This run uses the ASAP7 PDK with modified .lib files. The gates' delay, capacitance and power values were changed, so the results differ from those of the original ASAP7. The other PDK files (.lef, .gds, wire RC) are unchanged.

File: config.mk
export PLATFORM = asap7
export DESIGN_NAME = alu_mul_seq
export DESIGN_NICKNAME = d
export VERILOG_FILES = /design/src/rtl/alu_mul_seq.sv
export SDC_FILE = /design/constraint.sdc
export NUM_CORES = 1
export LEC_CHECK = 0
export ABC_AREA = 1
export BC_NLDM_LIB_FILES = /design/modified/asap7sc7p5t_AO_RVT_FF_nldm_211120.lib /design/modified/asap7sc7p5t_INVBUF_RVT_FF_nldm_220122.lib /design/modified/asap7sc7p5t_OA_RVT_FF_nldm_211120.lib /design/modified/asap7sc7p5t_SIMPLE_RVT_FF_nldm_211120.lib /design/modified/asap7sc7p5t_SEQ_RVT_FF_nldm_220123.lib
export BUFFER_PORTS_ARGS = -buffer_cell BUFx2_ASAP7_75t_R
export CAP_MARGIN = 25
export CORE_MARGIN = 0.5
export CORE_UTILIZATION = 55
export CORNER = BC
export CTS_CLUSTER_DIAMETER = 25
export DETAILED_ROUTE_END_ITERATION = 8
export PLACE_DENSITY = 0.9
export SLEW_MARGIN = 20
export SYNTH_ARGS = -nofsm -noshare
export SYNTH_HDL_FRONTEND = slang
export SYNTH_SLANG_ARGS = --single-unit
File: constraint.sdc
# times in ps, capacitances in fF
create_clock -name clk -period 460 [get_ports clk]
set_input_delay 69 -clock clk [delete_from_list [all_inputs] [get_ports clk]]
set_output_delay 69 -clock clk [all_outputs]
set_load 0.5 [all_outputs]
File: src/rtl/alu_mul_seq.sv
// Sequential 12x12 shift-add multiplier that drives an external combinational ALU as its datapath.
// Optional MUL_SIGNED_EN adds req_signed and a two-step two's-complement correction.
module alu_mul_seq #(
    parameter int unsigned ITER = 12
) (
    input  logic        clk,
    input  logic        rst,
    input  logic        req_valid,
    output logic        req_ready,
    input  logic [11:0] req_a,
    input  logic [11:0] req_b,
`ifdef MUL_SIGNED_EN
    input  logic        req_signed,
`endif
    output logic        resp_valid,
    input  logic        resp_ready,
    output logic [23:0] resp_prod,
    output logic        resp_zero,
    output logic [11:0] alu_a,
    output logic [11:0] alu_b,
    output logic [4:0]  alu_op,
    output logic [3:0]  alu_cond,
    output logic [4:0]  alu_flg_in,
    input  logic [11:0] alu_q,
    input  logic [4:0]  alu_flg_out
);

    localparam logic [4:0] OpNop = 5'h00;
    localparam logic [4:0] OpAdd = 5'h04;
    localparam logic [4:0] OpSub = 5'h06;
    localparam logic [4:0] OpRrc = 5'h0b;
    localparam logic [3:0] CntLast = 4'(ITER - 1);

    typedef enum logic [2:0] {
        StIdle, StAdd, StRhi, StRlo, StCa, StCb, StDone
    } state_t;

    state_t      state_q;
    logic [11:0] mcand_q;
    logic [11:0] hi_q;
    logic [11:0] lo_q;
    logic        k_q;
    logic [3:0]  cnt_q;
`ifdef MUL_SIGNED_EN
    logic        sgn_q;
    logic [11:0] b_orig_q;
`endif

    // Only the carry flag feeds back into the sequence.
    logic unused_flg;
    assign unused_flg = ^{alu_flg_out[4:3], alu_flg_out[1:0]};

    assign alu_cond = 4'hf;

    always_comb begin
        alu_op     = OpNop;
        alu_a      = '0;
        alu_b      = '0;
        alu_flg_in = '0;
        case (state_q)
            StAdd: begin
                alu_op = OpAdd;
                alu_a  = hi_q;
                alu_b  = lo_q[0] ? mcand_q : 12'h000;
            end
            StRhi: begin
                alu_op     = OpRrc;
                alu_b      = hi_q;
                alu_flg_in = {2'b00, k_q, 2'b00};
            end
            StRlo: begin
                alu_op     = OpRrc;
                alu_b      = lo_q;
                alu_flg_in = {2'b00, k_q, 2'b00};
            end
`ifdef MUL_SIGNED_EN
            // Subtract the cross terms that the unsigned product over-counts for negative operands.
            StCa: begin
                alu_op = OpSub;
                alu_a  = hi_q;
                alu_b  = (sgn_q & mcand_q[11]) ? b_orig_q : 12'h000;
            end
            StCb: begin
                alu_op = OpSub;
                alu_a  = hi_q;
                alu_b  = (sgn_q & b_orig_q[11]) ? mcand_q : 12'h000;
            end
`endif
            default: ;
        endcase
    end

    always_ff @(posedge clk or posedge rst) begin
        if (rst) begin
            state_q    <= StIdle;
            mcand_q    <= '0;
            hi_q       <= '0;
            lo_q       <= '0;
            k_q        <= 1'b0;
            cnt_q      <= '0;
            req_ready  <= 1'b1;
            resp_valid <= 1'b0;
            resp_prod  <= '0;
            resp_zero  <= 1'b1;
`ifdef MUL_SIGNED_EN
            sgn_q      <= 1'b0;
            b_orig_q   <= '0;
`endif
        end else begin
            case (state_q)
                StIdle: begin
                    if (req_valid) begin
                        mcand_q   <= req_a;
                        lo_q      <= req_b;
                        hi_q      <= '0;
                        k_q       <= 1'b0;
                        cnt_q     <= '0;
                        req_ready <= 1'b0;
`ifdef MUL_SIGNED_EN
                        sgn_q     <= req_signed;
                        b_orig_q  <= req_b;
`endif
                        state_q   <= StAdd;
                    end
                end
                StAdd: begin
                    hi_q    <= alu_q;
                    k_q     <= alu_flg_out[2];
                    state_q <= StRhi;
                end
                StRhi: begin
                    hi_q    <= alu_q;
                    k_q     <= alu_flg_out[2];
                    state_q <= StRlo;
                end
                StRlo: begin
                    lo_q <= alu_q;
                    if (cnt_q == CntLast) begin
`ifdef MUL_SIGNED_EN
                        state_q    <= StCa;
`else
                        state_q    <= StDone;
                        resp_valid <= 1'b1;
                        resp_prod  <= {hi_q, alu_q};
                        resp_zero  <= ({hi_q, alu_q} == 24'h000000);
`endif
                    end else begin
                        cnt_q   <= cnt_q + 4'd1;
                        state_q <= StAdd;
                    end
                end
`ifdef MUL_SIGNED_EN
                StCa: begin
                    hi_q    <= alu_q;
                    state_q <= StCb;
                end
                StCb: begin
                    hi_q       <= alu_q;
                    state_q    <= StDone;
                    resp_valid <= 1'b1;
                    resp_prod  <= {alu_q, lo_q};
                    resp_zero  <= ({alu_q, lo_q} == 24'h000000);
                end
`endif
                StDone: begin
                    if (resp_ready) begin
                        resp_valid <= 1'b0;
                        req_ready  <= 1'b1;
                        state_q    <= StIdle;
                    end
                end
                default: state_q <= StIdle;
            endcase
        end
    end

endmodule

File: asap7_excerpts/config.mk
# Excerpt of asap7/config.mk
# The design's config.mk overrides what is set with ?=.
export DONT_USE_CELLS          = *x1p*_ASAP7* *xp*_ASAP7*
export DONT_USE_CELLS          += SDF* ICG*
export IO_PLACER_H             ?= M4
export IO_PLACER_V             ?= M5
export MIN_ROUTING_LAYER       ?= M2
export MIN_CLK_ROUTING_LAYER   ?= M4
export MAX_ROUTING_LAYER       ?= M7
File: asap7_excerpts/tech.lef
# Excerpt of asap7/lef/asap7_tech_1x_201209.lef
LAYER M1
  TYPE ROUTING ;
  DIRECTION VERTICAL ;
  PITCH 0.036 ;
  WIDTH 0.018 ;
END M1
LAYER M2
  TYPE ROUTING ;
  DIRECTION HORIZONTAL ;
  WIDTH 0.018 ;
  PITCH 0.045 0.036 ;
END M2
LAYER M3
  TYPE ROUTING ;
  DIRECTION VERTICAL ;
  PITCH 0.036 ;
  WIDTH 0.018 ;
END M3
LAYER M4
  TYPE ROUTING ;
  DIRECTION HORIZONTAL ;
  PITCH 0.048 ;
  WIDTH 0.024 ;
END M4
LAYER M5
  TYPE ROUTING ;
  DIRECTION VERTICAL ;
  PITCH 0.048 ;
  WIDTH 0.024 ;
END M5
LAYER M6
  TYPE ROUTING ;
  DIRECTION HORIZONTAL ;
  PITCH 0.064 ;
  WIDTH 0.032 ;
END M6
LAYER M7
  TYPE ROUTING ;
  DIRECTION VERTICAL ;
  PITCH 0.064 ;
  WIDTH 0.032 ;
  TYPE ROUTING ;
  DIRECTION VERTICAL ;
END M7
# Excerpt of asap7/lef/asap7sc7p5t_28_R_1x_220121a.lef
SITE asap7sc7p5t
  CLASS CORE ;
  SIZE 0.054 BY 0.270 ;
END asap7sc7p5t
File: asap7_excerpts/setRC.tcl
# Excerpt of asap7/setRC.tcl
# Resistance in kohm and capacitance in fF, per um of wire. Final timing uses extracted values instead.
set_layer_rc -layer M2 -resistance 4.62311E-02 -capacitance 1.84542E-01
set_layer_rc -layer M3 -resistance 3.63251E-02 -capacitance 1.53955E-01
set_layer_rc -layer M4 -resistance 2.03083E-02 -capacitance 1.89434E-01
set_layer_rc -layer M5 -resistance 1.93005E-02 -capacitance 1.71593E-01
set_layer_rc -layer M6 -resistance 1.18619E-02 -capacitance 1.76146E-01
set_layer_rc -layer M7 -resistance 1.25311E-02 -capacitance 1.47030E-01
set_wire_rc -signal -resistance 3.23151E-02 -capacitance 1.73323E-01
set_wire_rc -clock -resistance 5.13971E-02 -capacitance 1.44549E-01
File: asap7_excerpts/modified/cells.lib
/* Modified .lib (not the original ASAP7 values) */
/* Excerpt of the modified library that the flow read. Cells: for some kinds of gate, the type with
   the most total area after synthesis (run 1). It also covers part of the worst setup path after
   layout (run 1). Delay tables are given for some arcs of that path, cut to the rows and columns
   near its slews and loads. Of an arc's conditions, only those that set its delay on the path are
   kept. The other tables are samples, cut to their first index points. All files have the units and
   conditions of the first. Everything else is left out. */
/* /design/modified/asap7sc7p5t_AO_RVT_FF_nldm_211120.lib (modified) */
library (asap7sc7p5t_AO_RVT_FF_nldm_211120) {
  delay_model : table_lookup;
  capacitive_load_unit (1,ff);
  leakage_power_unit : "1pW";
  time_unit : "1ps";
  voltage_unit : "1V";
  input_threshold_pct_fall : 50;
  input_threshold_pct_rise : 50;
  nom_voltage : 0.77;
  output_threshold_pct_fall : 50;
  output_threshold_pct_rise : 50;
  slew_lower_threshold_pct_fall : 10;
  slew_lower_threshold_pct_rise : 10;
  slew_upper_threshold_pct_fall : 90;
  slew_upper_threshold_pct_rise : 90;
  lu_table_template (delay_template_7x7_x1) {
    variable_1 : input_net_transition;
    variable_2 : total_output_net_capacitance;
  }
  cell (AO21x1_ASAP7_75t_R) {
    area : 0.08748;
    leakage_power () {
      value : 66.4322;
    }
    pin (Y) {
      direction : output;
      function : "(A1 * A2) + (B)";
      timing () {
        related_pin : "B";
        timing_sense : positive_unate;
        timing_type : combinational;
        when : "(!A1 * A2)";
        cell_fall (delay_template_7x7_x1) {
          index_1 ("20, 40, 80");
          index_2 ("0.72, 1.44");
          values ( \
            "32.5588, 36.5083", \
            "38.332, 42.4323", \
            "46.9535, 51.2502" \
          );
        }
      }
    }
    pin (A1) {
      direction : input;
      capacitance : 0.452606;
    }
    pin (A2) {
      direction : input;
      capacitance : 0.462946;
    }
    pin (B) {
      direction : input;
      capacitance : 0.463158;
    }
  }
}
/* /design/modified/asap7sc7p5t_INVBUF_RVT_FF_nldm_220122.lib (modified) */
library (asap7sc7p5t_INVBUF_RVT_FF_nldm_211120) {
  lu_table_template (delay_template_7x7_x1) {
    variable_1 : input_net_transition;
    variable_2 : total_output_net_capacitance;
  }
  cell (BUFx2_ASAP7_75t_R) {
    area : 0.0729;
    leakage_power () {
      value : 66.9735;
    }
    pin (Y) {
      direction : output;
      function : "A";
      timing () {
        related_pin : "A";
        timing_sense : positive_unate;
        timing_type : combinational;
        cell_fall (delay_template_7x7_x1) {
          index_1 ("10, 20, 40");
          index_2 ("1.44, 2.88");
          values ( \
            "23.7521, 27.2473", \
            "28.6906, 32.1995", \
            "36.2027, 39.916" \
          );
        }
      }
    }
    pin (A) {
      direction : input;
      capacitance : 0.525108;
    }
  }
  cell (INVx1_ASAP7_75t_R) {
    area : 0.04374;
    leakage_power () {
      value : 15.9819;
    }
    pin (Y) {
      direction : output;
      function : "!A";
    }
    pin (A) {
      direction : input;
      capacitance : 0.567484;
    }
  }
  cell (INVx3_ASAP7_75t_R) {
    area : 0.0729;
    pin (Y) {
      direction : output;
      function : "!A";
      timing () {
        related_pin : "A";
        timing_sense : negative_unate;
        timing_type : combinational;
        cell_fall (delay_template_7x7_x1) {
          index_1 ("40, 80");
          index_2 ("2.88, 5.76");
          values ( \
            "18.9892, 27.1989", \
            "23.7463, 34.7393" \
          );
        }
      }
    }
    pin (A) {
      direction : input;
      capacitance : 1.62634;
    }
  }
}
/* /design/modified/asap7sc7p5t_OA_RVT_FF_nldm_211120.lib (modified) */
library (asap7sc7p5t_OA_RVT_FF_nldm_211120) {
  lu_table_template (delay_template_7x7_x1) {
    variable_1 : input_net_transition;
    variable_2 : total_output_net_capacitance;
  }
  power_lut_template (power_template_7x7_x1) {
    variable_1 : input_transition_time;
    variable_2 : total_output_net_capacitance;
  }
  cell (OAI21x1_ASAP7_75t_R) {
    area : 0.11664;
    leakage_power () {
      value : 81.5014;
    }
    pin (Y) {
      direction : output;
      function : "(!A1 * !A2) + (!B)";
      internal_power () {
        related_pin : "B";
        when : "(!A1 * A2)";
        rise_power (power_template_7x7_x1) {
          index_1 ("5, 10, 20");
          index_2 ("0.72, 1.44");
          values ( \
            "0.327282, 0.33361", \
            "0.3197, 0.323518", \
            "0.31979, 0.322688" \
          );
        }
      }
    }
    pin (A1) {
      direction : input;
      capacitance : 0.842663;
    }
    pin (A2) {
      direction : input;
      capacitance : 0.733666;
    }
    pin (B) {
      direction : input;
      capacitance : 0.937645;
    }
  }
  cell (OAI22x1_ASAP7_75t_R) {
    area : 0.1458;
    pin (Y) {
      direction : output;
      function : "(!A1 * !A2) + (!B1 * !B2)";
      timing () {
        related_pin : "A1";
        timing_sense : negative_unate;
        timing_type : combinational;
        when : "(!A2 * B1 * !B2)";
        cell_fall (delay_template_7x7_x1) {
          index_1 ("20, 40, 80");
          index_2 ("1.44, 2.88, 5.76");
          values ( \
            "15.4295, 19.339, 26.2089", \
            "19.5981, 24.7666, 33.2219", \
            "24.8664, 31.5421, 42.6169" \
          );
        }
      }
    }
    pin (A1) {
      direction : input;
      capacitance : 0.814395;
    }
    pin (A2) {
      direction : input;
      capacitance : 0.907929;
    }
    pin (B1) {
      direction : input;
      capacitance : 0.750985;
    }
    pin (B2) {
      direction : input;
      capacitance : 0.849497;
    }
  }
}
/* /design/modified/asap7sc7p5t_SIMPLE_RVT_FF_nldm_211120.lib (modified) */
library (asap7sc7p5t_SIMPLE_RVT_FF_nldm_250407) {
  lu_table_template (delay_template_7x7) {
    variable_1 : input_net_transition;
    variable_2 : total_output_net_capacitance;
  }
  power_lut_template (power_template_7x7) {
    variable_1 : input_transition_time;
    variable_2 : total_output_net_capacitance;
  }
  cell (AND3x1_ASAP7_75t_R) {
    area : 0.08748;
    cell_leakage_power : 44.4928;
    leakage_power () {
      value : 44.4928;
    }
    pin (Y) {
      direction : output;
      function : "(A * B * C)";
    }
    pin (A) {
      direction : input;
      capacitance : 0.581457;
    }
    pin (B) {
      direction : input;
      capacitance : 0.545078;
    }
    pin (C) {
      direction : input;
      capacitance : 0.574421;
    }
  }
  cell (AND3x4_ASAP7_75t_R) {
    area : 0.20412;
    pin (Y) {
      direction : output;
      function : "(A * B * C)";
      timing () {
        related_pin : "B";
        timing_sense : positive_unate;
        timing_type : combinational;
        cell_fall (delay_template_7x7) {
          index_1 ("10, 20, 40");
          index_2 ("5.76, 11.52, 23.04");
          values ( \
            "32.8522, 38.7848, 49.2398", \
            "37.7258, 43.6588, 54.1282", \
            "46.5463, 52.555, 63.0599" \
          );
        }
      }
    }
    pin (A) {
      direction : input;
      capacitance : 0.965881;
    }
    pin (B) {
      direction : input;
      capacitance : 0.926232;
    }
    pin (C) {
      direction : input;
      capacitance : 0.957809;
    }
  }
  cell (NAND2x1_ASAP7_75t_R) {
    area : 0.08748;
    cell_leakage_power : 40.8928;
    leakage_power () {
      value : 40.8928;
    }
    pin (Y) {
      direction : output;
      function : "(!A) + (!B)";
      timing () {
        related_pin : "A";
        timing_sense : negative_unate;
        timing_type : combinational;
        cell_rise (delay_template_7x7) {
          index_1 ("5, 10, 20");
          index_2 ("0.72, 1.44, 2.88");
          values ( \
            "14.3466, 18.0508, 25.2512", \
            "17.3789, 21.1052, 28.3546", \
            "22.7445, 27.1782, 34.7134" \
          );
        }
      }
      internal_power () {
        related_pin : "B";
        rise_power (power_template_7x7) {
          index_1 ("5, 10");
          index_2 ("0.72, 1.44");
          values ( \
            "0.194244, 0.212372", \
            "0.177162, 0.19289" \
          );
        }
      }
    }
    pin (A) {
      direction : input;
      capacitance : 0.830815;
    }
    pin (B) {
      direction : input;
      capacitance : 0.832023;
    }
  }
  cell (NOR2x1_ASAP7_75t_R) {
    area : 0.08748;
    cell_leakage_power : 40.8269;
    leakage_power () {
      value : 40.8269;
    }
    pin (Y) {
      direction : output;
      function : "(!A * !B)";
      timing () {
        related_pin : "A";
        timing_sense : negative_unate;
        timing_type : combinational;
        cell_rise (delay_template_7x7) {
          index_1 ("5, 10");
          index_2 ("0.72, 1.44, 2.88");
          values ( \
            "14.1407, 18.0777, 25.778", \
            "16.6807, 20.7434, 28.4822" \
          );
        }
      }
    }
    pin (A) {
      direction : input;
      capacitance : 1.08944;
    }
    pin (B) {
      direction : input;
      capacitance : 1.10419;
    }
  }
  cell (OR4x1_ASAP7_75t_R) {
    area : 0.10206;
    cell_leakage_power : 30.0476;
    leakage_power () {
      value : 30.0476;
    }
    pin (Y) {
      direction : output;
      function : "(A) + (B) + (C) + (D)";
      timing () {
        related_pin : "A";
        timing_sense : positive_unate;
        timing_type : combinational;
        cell_rise (delay_template_7x7) {
          index_1 ("5, 10");
          index_2 ("0.72, 1.44");
          values ( \
            "14.6002, 17.6147", \
            "16.6863, 19.7045" \
          );
        }
      }
    }
    pin (A) {
      direction : input;
      capacitance : 0.624084;
    }
    pin (B) {
      direction : input;
      capacitance : 0.582963;
    }
    pin (C) {
      direction : input;
      capacitance : 0.581717;
    }
    pin (D) {
      direction : input;
      capacitance : 0.598921;
    }
  }
  cell (TIEHIx1_ASAP7_75t_R) {
    area : 0.04374;
    cell_leakage_power : 0.769713;
    leakage_power () {
      value : 0.769713;
    }
    pin (H) {
      direction : output;
      function : "1";
    }
  }
  cell (XOR2x2_ASAP7_75t_R) {
    area : 0.16038;
    cell_leakage_power : 64.6652;
    leakage_power () {
      value : 64.6652;
    }
    pin (Y) {
      direction : output;
      function : "(A * !B) + (!A * B)";
      timing () {
        related_pin : "A";
        timing_sense : non_unate;
        timing_type : combinational;
        cell_rise (delay_template_7x7) {
          index_1 ("5, 10");
          index_2 ("1.44, 2.88");
          values ( \
            "45.5335, 50.6295", \
            "48.4259, 53.53" \
          );
        }
      }
    }
    pin (A) {
      direction : input;
      capacitance : 1.03566;
    }
    pin (B) {
      direction : input;
      capacitance : 1.12501;
    }
  }
}
/* /design/modified/asap7sc7p5t_SEQ_RVT_FF_nldm_220123.lib (modified) */
library (asap7sc7p5t_SEQ_RVT_FF_nldm_220123) {
  lu_table_template (delay_template_7x7) {
    variable_1 : input_net_transition;
    variable_2 : total_output_net_capacitance;
  }
  power_lut_template (passive_power_template_7x1) {
    variable_1 : input_transition_time;
  }
  cell (DFFASRHQNx1_ASAP7_75t_R) {
    area : 0.37908;
    leakage_power () {
      value : 95.3355;
    }
    pin (QN) {
      direction : output;
      function : "IQN";
      timing () {
        related_pin : "CLK";
        timing_sense : non_unate;
        timing_type : rising_edge;
        cell_rise (delay_template_7x7) {
          index_1 ("40, 80, 160");
          index_2 ("2.88, 5.76");
          values ( \
            "81.7041, 96.2216", \
            "89.4239, 103.932", \
            "99.3945, 113.913" \
          );
        }
      }
    }
    pin (CLK) {
      direction : input;
      capacitance : 0.493089;
      internal_power () {
        when : "(!D * !RESETN * !SETN * !QN)";
        rise_power (passive_power_template_7x1) {
          index_1 ("5, 10");
          values ( \
            "0.304395, 0.299991" \
          );
        }
      }
    }
    pin (D) {
      direction : input;
      capacitance : 0.61096;
    }
    pin (RESETN) {
      direction : input;
      capacitance : 0.786851;
    }
    pin (SETN) {
      direction : input;
      capacitance : 1.14117;
    }
    ff (IQN,IQNN) {
      clear : "!SETN";
      clocked_on : "CLK";
      next_state : "!D";
      preset : "!RESETN";
    }
  }
}
Results with the modified .lib:
Cells and area after synthesis (run 1), for the excerpt's cell types
Instances and area
  DFFASRHQNx1: count 71, area of all instances 26.915 sq um
  OAI21x1: count 46, area of all instances 5.365 sq um
  NAND2x1: count 47, area of all instances 4.112 sq um
  AO21x1: count 38, area of all instances 3.324 sq um
  INVx1: count 70, area of all instances 3.062 sq um
  AND3x1: count 29, area of all instances 2.537 sq um
  BUFx2: count 29, area of all instances 2.114 sq um
  OAI22x1: count 12, area of all instances 1.750 sq um
  NOR2x1: count 9, area of all instances 0.787 sq um
  AND3x4: count 2, area of all instances 0.408 sq um
  XOR2x2: count 1, area of all instances 0.160 sq um
  INVx3: count 2, area of all instances 0.146 sq um
  OR4x1: count 1, area of all instances 0.102 sq um
  TIEHIx1: count 1, area of all instances 0.044 sq um
  other types (15): count 109, area of all instances 11.022 sq um
  total: count 467, area of all instances 61.848 sq um

Slew, load and delay along the final worst setup path (run 1)
With extracted wires. A load is pins plus wire; the timer also models wire resistance, so a delay can differ from the table's value at that load.
Launch
  path type: register to output
  clock arrival at the launching flip-flop: 76.3 ps
Arcs
  DFFASRHQNx1: arc CLK->QN, edge in and out rise->rise, wire delay to the input 0.0 ps, slew at the input 40.6 ps, load 5.09 fF, cell delay 92.6 ps, output arrival 168.9 ps
  INVx3: arc A->Y, edge in and out rise->fall, wire delay to the input 0.8 ps, slew at the input 62.3 ps, load 4.44 fF, cell delay 26.8 ps, output arrival 196.5 ps
  AND3x4: arc B->Y, edge in and out fall->fall, wire delay to the input 0.2 ps, slew at the input 37.1 ps, load 6.62 fF, cell delay 46.0 ps, output arrival 242.8 ps
  INVx4: arc A->Y, edge in and out fall->rise, wire delay to the input 0.3 ps, slew at the input 21.2 ps, load 24.13 fF, cell delay 43.0 ps, output arrival 286.1 ps
  OAI22x1: arc A1->Y, edge in and out rise->fall, wire delay to the input 6.8 ps, slew at the input 79.9 ps, load 1.60 fF, cell delay 25.5 ps, output arrival 318.4 ps
  AO21x1: arc B->Y, edge in and out fall->fall, wire delay to the input 0.4 ps, slew at the input 31.3 ps, load 0.55 fF, cell delay 34.8 ps, output arrival 353.6 ps
  BUFx2: arc A->Y, edge in and out fall->fall, wire delay to the input 0.0 ps, slew at the input 12.3 ps, load 0.70 fF, cell delay 23.1 ps, output arrival 376.7 ps
At the end point
  data arrival time: 376.8 ps
  data required time: 391.0 ps
  slack: 14.2 ps

Results with the modified .lib:
==> results of run 1 <==
repair_timing:
action / 4_1_cts / 5_1_grt
pin swaps: 0 / 0
hold endpoints to repair: 0 / 1
resized for setup: 1 / 1
setup endpoints to repair: 11 / 11
hold buffers: 0 / 1
setup buffers: 0 / 4
kinds of logic (layout without fill, tap and decap cells):
| kind of cell | Yosys count | in the layout | share of synthesized area |
|---|---|---|---|
| buffers and inverters | 137 | 203 | 0.141 |
| AO/OA/AOI/OAI | 136 | 136 | 0.238 |
| AND/OR/NAND/NOR | 120 | 120 | 0.182 |
| flip-flops | 71 | 71 | 0.435 |
| other | 2 | 80 | 0.00141 |
| XOR/XNOR | 1 | 1 | 0.00259 |
layout by cell type (no fill, tap or decap), types with 5 or more instances in the layout:
cell type and instances:
TIEHIx1 75, NAND2x1 47, BUFx3 11, AOI21x1 13, INVx3 5, NOR2x1 9, AND3x1 29, OA21x2 26
AO21x1 38, AND2x2 22, OAI22x1 12, INVx1 69, DFFASRHQNx1 71, TIELOx1 5, OAI21x1 46, BUFx2 107
NAND2x2 5
sequential cells by signal (all words and copies together) (netlist names):
register,count
resp_prod,24
resp_zero,1
hi_q,12
k_q,1
resp_valid,1
req_ready,1
cnt_q,4
mcand_q,12
state_q,3
lo_q,12
through the flow:
stage / power, mW / utilization / hold WS, ps
after floorplan: 0.770 / - / 50.8
after global placement: 0.853 / 0.633 / 53.1
after detailed placement: 0.867 / 0.633 / 53.3
after CTS: 0.983 / 0.645 / 1.65
after global routing: 1.03 / 0.649 / 4.54
final: 0.988 / 0.649 / 11.9
report_power, final:
| part | switching, mW | total (mW) | internal (mW) |
|---|---|---|---|
| sequential | 0.0632 | 0.342 | 0.278 |
| clock | 0.0813 | 0.121 | 0.0396 |
| combinational | 0.295 | 0.526 | 0.231 |
| total | 0.440 | 0.988 | 0.549 |
cell type report:
class                           instances  area (µm²)  area share
Clock buffer                           13        1.08      0.0150
Clock inverter                          3       0.233     0.00324
Inverter                               77        3.56      0.0494
Multi-Input combinational cell        257        26.1       0.363
Sequential cell                        71        26.9       0.374
Tap cell                               78        2.27      0.0316
Tie cell                               80        3.50      0.0486
Timing Repair Buffer                  110        8.33       0.116
metal layers:
metal	track usage	vias up
M4	0.0281	80
M7	0	-
M3	0.236	305
M2	0.261	2387
M1	-	1647
M6	0	0
M5	0.0446	0
final timing paths:
| path | startpoint | endpoint | cells after the start |
|---|---|---|---|
| min in group asynchronous | rst | resp_prod[19] | 2 |
| setup / recovery | state_q[1] | alu_b[5] | 6 |
| max in group asynchronous | rst | resp_prod[1] | 3 |
| setup reg to reg | state_q[2] | lo_q[5] | 6 |
| hold / removal | alu_q[2] | resp_prod[2] | 2 |
| hold reg to reg | resp_valid | resp_valid | 1 |
worst reg2reg max path, stage delays in order, from the launching register on:
cell,delay (ps)
DFFASRHQNx1,94
BUFx3,42
AND3x4,38
NAND2x2,54
NAND2x2,53
BUFx3,53
AOI21x1,20
==> results.md, run 1 <==
* Outcome: completed
* WL final at about 1200 µm
* Top routing layer in use: M5
* RSZ-0062 raised after global routing: no
* Clk pin slew, worst setup/hold paths at around 41 ps
* Setup TNS at 0 ps
* Seq/Total Area, Yosys at 0.435
* M3 WL at 635 µm
* Ant diodes at 0
* Slew @ Worst Pin at between 150 and 200 ps
* Global route overflow at 0
* Site row count at 39
* Synth unique cells at 29
* Share of cells above drive strength 1 at 0.318
* Main area contributors after synthesis: DFFASRHQNx1 (44%), OAI21x1 (8.7%), NAND2x1 (6.6%), AO21x1 (5.4%), INVx1 (5.0%)
* # setup viols final at 0
* CTS tree: done
* CTS HTree Levels at 3
* Nets at ~650
* Mapped Avg Cell Area at roughly 0.13 µm²
* Final Hold Fails at 0
* Layout fillers at around 580
* Largest net degree at the start of global routing at 44
* Die W at 11.6 µm
* Core area at 111 µm²
* CP max-delay cell: DFFASRHQNx1
* Skew-Pair Late Insertion Delay at 77 ps
* Fin cells at about 700
* Synthesis Warnings at 1
* Crit path launch type: flip-flop
* Synth Cell Area at 61.8 µm²
* Placement Setup Slack at 71.5 ps
* CTS sink cnt at 71
* All-Layer GR Usage at 0.115
* Achievable Freq at roughly 2.2 GHz
* I/O Buffers at 96
* Leak pwr at 23.6 nW
* Inst Count DP at 668
* Period utilization at 0.969
* #FFs+latches synth at 71
* Final Max Slew Viols at 0
* First-pass detailed-route iteration total at 4
* Syn Inst Count at about 470
* Synth top cells by count: DFFASRHQNx1 (71), INVx1 (70), NAND2x1 (47)
* Final min period at approximately 450 ps
* Total CTS buffers at 9
* Routed Antenna Nets at 0
* CP delay by family, top: buffers and inverters
* Clk_skew at approximately 6 ps
* WS Path Type: flip-flop to output port
* Die span in y at ~12 µm
* # DRC at 0
* Worst EP arrival at roughly 380 ps
* Crit-path max cell delay at approximately 93 ps
* Initial Util at 0.558
* Root buffer cell: BUFx2
* Post-synth top area cell: DFFASRHQNx1
* DR vias at ~4400
* Gpl congestion at 0.569
* Async SR Flop Fraction at 1.00
* Design area at 72.0 µm²
* Via/cell ratio at between 6 and 7
* Count leader, synth: DFFASRHQNx1
* Sequence of cells on the critical path: INVx3, AND3x4, INVx4, OAI22x1, AO21x1, BUFx2
* Initial DRC Count at roughly 110
* DP Wirelength at between 900 and 1000 µm
* IO Pins at 110
* Full die area at roughly 130 µm²
* CP Buf/Inv Count at 3
* M2 Wirelength at between 400 and 500 µm
* M4 WL at 121 µm
* Wire per inst at ~1.8 µm
* Max Cap Viol at 0
* CP required at between 300 and 400 ps
* R2R Setup Slk at between 80 and 90 ps
* Ys flop type: DFFASRHQNx1
* Critical Path Sink Type: output port
* HP Class: input port to flip-flop
* First-pass GRT wire length at around 2000 µm
* Peak supply drop at between 4 and 5 mV
* Synth top area share at 0.435
* Setup ws final at 14.2 ps
* Vias in the first global route at around 4200
* Area Growth Syn to Fin at 16.4%
* PwrDens at roughly 14000 nW/µm²
* Crit Path Max Fanout at 27
* Slew headroom at 0.435
* Max Buffers Root-to-Sink at 2
* Placement Cell Area at ~70 µm²
(Power assumes the default switching activity.)
==> inputs of run 2 (changes only) <==
--- a/config.mk
+++ b/config.mk
@@ -9,12 +9,13 @@
 export BC_NLDM_LIB_FILES = /design/modified/asap7sc7p5t_AO_RVT_FF_nldm_211120.lib /design/modified/asap7sc7p5t_INVBUF_RVT_FF_nldm_220122.lib /design/modified/asap7sc7p5t_OA_RVT_FF_nldm_211120.lib /design/modified/asap7sc7p5t_SIMPLE_RVT_FF_nldm_211120.lib /design/modified/asap7sc7p5t_SEQ_RVT_FF_nldm_220123.lib
 export BUFFER_PORTS_ARGS = -buffer_cell BUFx2_ASAP7_75t_R
 export CAP_MARGIN = 25
-export CORE_MARGIN = 0.5
-export CORE_UTILIZATION = 55
+export CORE_MARGIN = 1
+export CORE_UTILIZATION = 57
 export CORNER = BC
+export CTS_BUF_LIST = BUFx4_ASAP7_75t_R BUFx8_ASAP7_75t_R
 export CTS_CLUSTER_DIAMETER = 25
 export DETAILED_ROUTE_END_ITERATION = 8
-export PLACE_DENSITY = 0.9
+export PLACE_DENSITY = 0.92
 export SLEW_MARGIN = 20
 export SYNTH_ARGS = -nofsm -noshare
 export SYNTH_HDL_FRONTEND = slang
Results with the modified .lib:
==> results.md, run 2 (same netlist as run 1, synthesis figures left out) <==
* Peak supply drop at 4.75 mV (-2.0%)
* CTS tree: done
* Core area at 106 µm² (-4.1%)
* Global route overflow at 0 (unchanged)
* Setup TNS at 0 ps (unchanged)
* DR vias at 4427 (+0.18%)
* I/O Buffers at 96 (unchanged)
* Final Hold Fails at 0 (unchanged)
* Routed Antenna Nets at 0 (unchanged)
* Initial DRC Count at 62 (-42%)
* First-pass GRT wire length at 2050 µm (+2.3%)
* Setup ws final at 9.54 ps (-4.68 ps)
* Via/cell ratio at 6.49 (+1.2%)
* HP Class: input port to flip-flop
* Achievable Freq at 2.22 GHz (-1.0%)
* Clk_skew at 4.49 ps (-1.60 ps)
* Crit path launch type: flip-flop
* Top routing layer in use: M5
* Crit Path Max Fanout at 31 (+15%)
* Placement Setup Slack at 67.2 ps (-4.31 ps)
* RSZ-0062 raised after global routing: no
* CP delay by family, top: buffers and inverters
* Slew headroom at 0.454 (+0.0191)
* M4 WL at 165 µm (+36%)
* Skew-Pair Late Insertion Delay at 77 ps (about the same)
* CP max-delay cell: DFFASRHQNx1
* Die span in y at 12.4 µm (+7.0%)
* Most common cell after layout, fill and taps aside: BUFx2
* Root buffer cell: BUFx4
* Max Cap Viol at 0 (unchanged)
* Die W at 12.4 µm (+7.0%)
* # setup viols final at 0 (unchanged)
* IO Pins at 110 (unchanged)
* Layout fillers at 520 (-10%)
* First-pass detailed-route iteration total at 4 (unchanged)
* Leak pwr at 23.2 nW (-1.4%)
* Final Max Slew Viols at 0 (unchanged)
* PwrDens at 13900 nW/µm² (+1.4%)
* Slew @ Worst Pin at 175 ps (-6.11 ps)
* Full die area at 154 µm² (+14%)
* Crit-path max cell delay at 87 ps (-5 ps)
* Crit. Startpoint: state_q[1]
* Share of cells above drive strength 1 at 0.312 (-0.00563)
* Initial Util at 0.581 (+0.0236)
* Sequence of cells on the critical path: INVx3, AND3x4, INVx4, OAI22x1, AO21x1, BUFx2
* Period utilization at 0.979 (+0.0102)
* CTS sink cnt at 71 (unchanged)
* M2 Wirelength at 391 µm (-3.9%)
* Largest Register: resp_prod
* Nets at 646 (-0.77%)
* M3 WL at 637 µm (+0.31%)
* Worst R2R Start: state_q[1]
* Worst EP arrival at 381 ps (+5 ps)
* Vias in the first global route at 4259 (+2.2%)
* Critical Path Sink Type: output port
* CTS HTree Levels at 3 (unchanged)
* Ant diodes at 0 (unchanged)
* Outcome: completed
* Largest net degree at the start of global routing at 41 (-6.8%)
* Wire per inst at 1.87 µm (+5.4%)
* Largest register FFs at 24 (unchanged)
* Max Buffers Root-to-Sink at 2 (unchanged)
* Cts hold-fix bufs at 0 (unchanged)
* Total CTS buffers at 9 (unchanged)
* Gpl congestion at 0.590 (+3.8%)
* Most frequent cells in the layout: BUFx2 (96), TIEHIx1 (75), DFFASRHQNx1 (71)
* CP Buf/Inv Count at 3 (unchanged)
* CP required at 391 ps (about the same)
* Clk pin slew, worst setup/hold paths at 28 ps (-13 ps)
* Area Growth Syn to Fin at 15.8%
* Hold path startpoint: req_a[0]
* All-Layer GR Usage at 0.105 (-0.0108)
* Final min period at 450 ps (+4.68 ps)
* WL final at 1280 µm (+4.3%)
* WS Path Type: flip-flop to output port
* DP Wirelength at 968 µm (+5.2%)
* Site row count at 38 (-2.6%)
* # DRC at 0 (unchanged)
## run 2: cell types whose count changed in the layout (fill, tap and decap cells not counted)
cell    delta
BUFx2     -11
BUFx3      -3
BUFx4      +9
BUFx4f     -3
BUFx6f     -1
INVx2      +2
INVx3      -1
INVx4      +1
INVx5      +2
## run 2: per-layer routing
layer / up-vias / GRT usage
M7: - / 0
M6: 0 / 0
M5: 0 / 0.0476
M4: 82 / 0.0400
M3: 371 / 0.206
M2: 2337 / 0.224
M1: 1637 / -
## run 2: worst paths after layout
path / slack, ps / to / cells after the start
worst min-delay path: 5 / mcand_q[0] / 2
worst max register to register: 95 / lo_q[2] / 6
worst max-delay path: 10 / alu_b[5] / 6
min in group asynchronous: 20 / mcand_q[6] / 2
max in group asynchronous: 319 / resp_prod[8] / 3
worst min register to register: 54 / resp_valid / 1
## run 2: cell type report
class | instances | area, µm² | area share
Sequential cell | 71 | 26.9 | 0.376
Multi-Input combinational cell | 257 | 26.1 | 0.365
Timing Repair Buffer | 105 | 7.84 | 0.110
Inverter | 77 | 3.56 | 0.0497
Tie cell | 80 | 3.50 | 0.0489
Tap cell | 76 | 2.22 | 0.0309
Clock buffer | 9 | 0.919 | 0.0128
Clock inverter | 7 | 0.569 | 0.00794
## run 2: power breakdown
group / internal (mW) / switching [mW]
clock: 0.0460 / 0.0876
combinational: 0.226 / 0.295
sequential: 0.278 / 0.0641
## run 2: what timing repair did
item | 4_1_cts | 5_1_grt
setup endpoints to repair | 11 | 11
resized for setup | 1 | 1
setup buffers | 0 | 0
## run 2: through the flow
stage	area (µm²)	power [mW]	hold slack, ps	instances	util
after floorplan	65.3	0.770	50.8	545	-
after global placement	70.1	0.854	53.2	666	0.659
after detailed placement	70.1	0.868	52.6	666	0.659
after CTS	71.6	0.996	3.00	682	0.673
after global routing	71.6	1.04	0.307	682	0.673
final	71.6	0.997	4.86	682	0.673
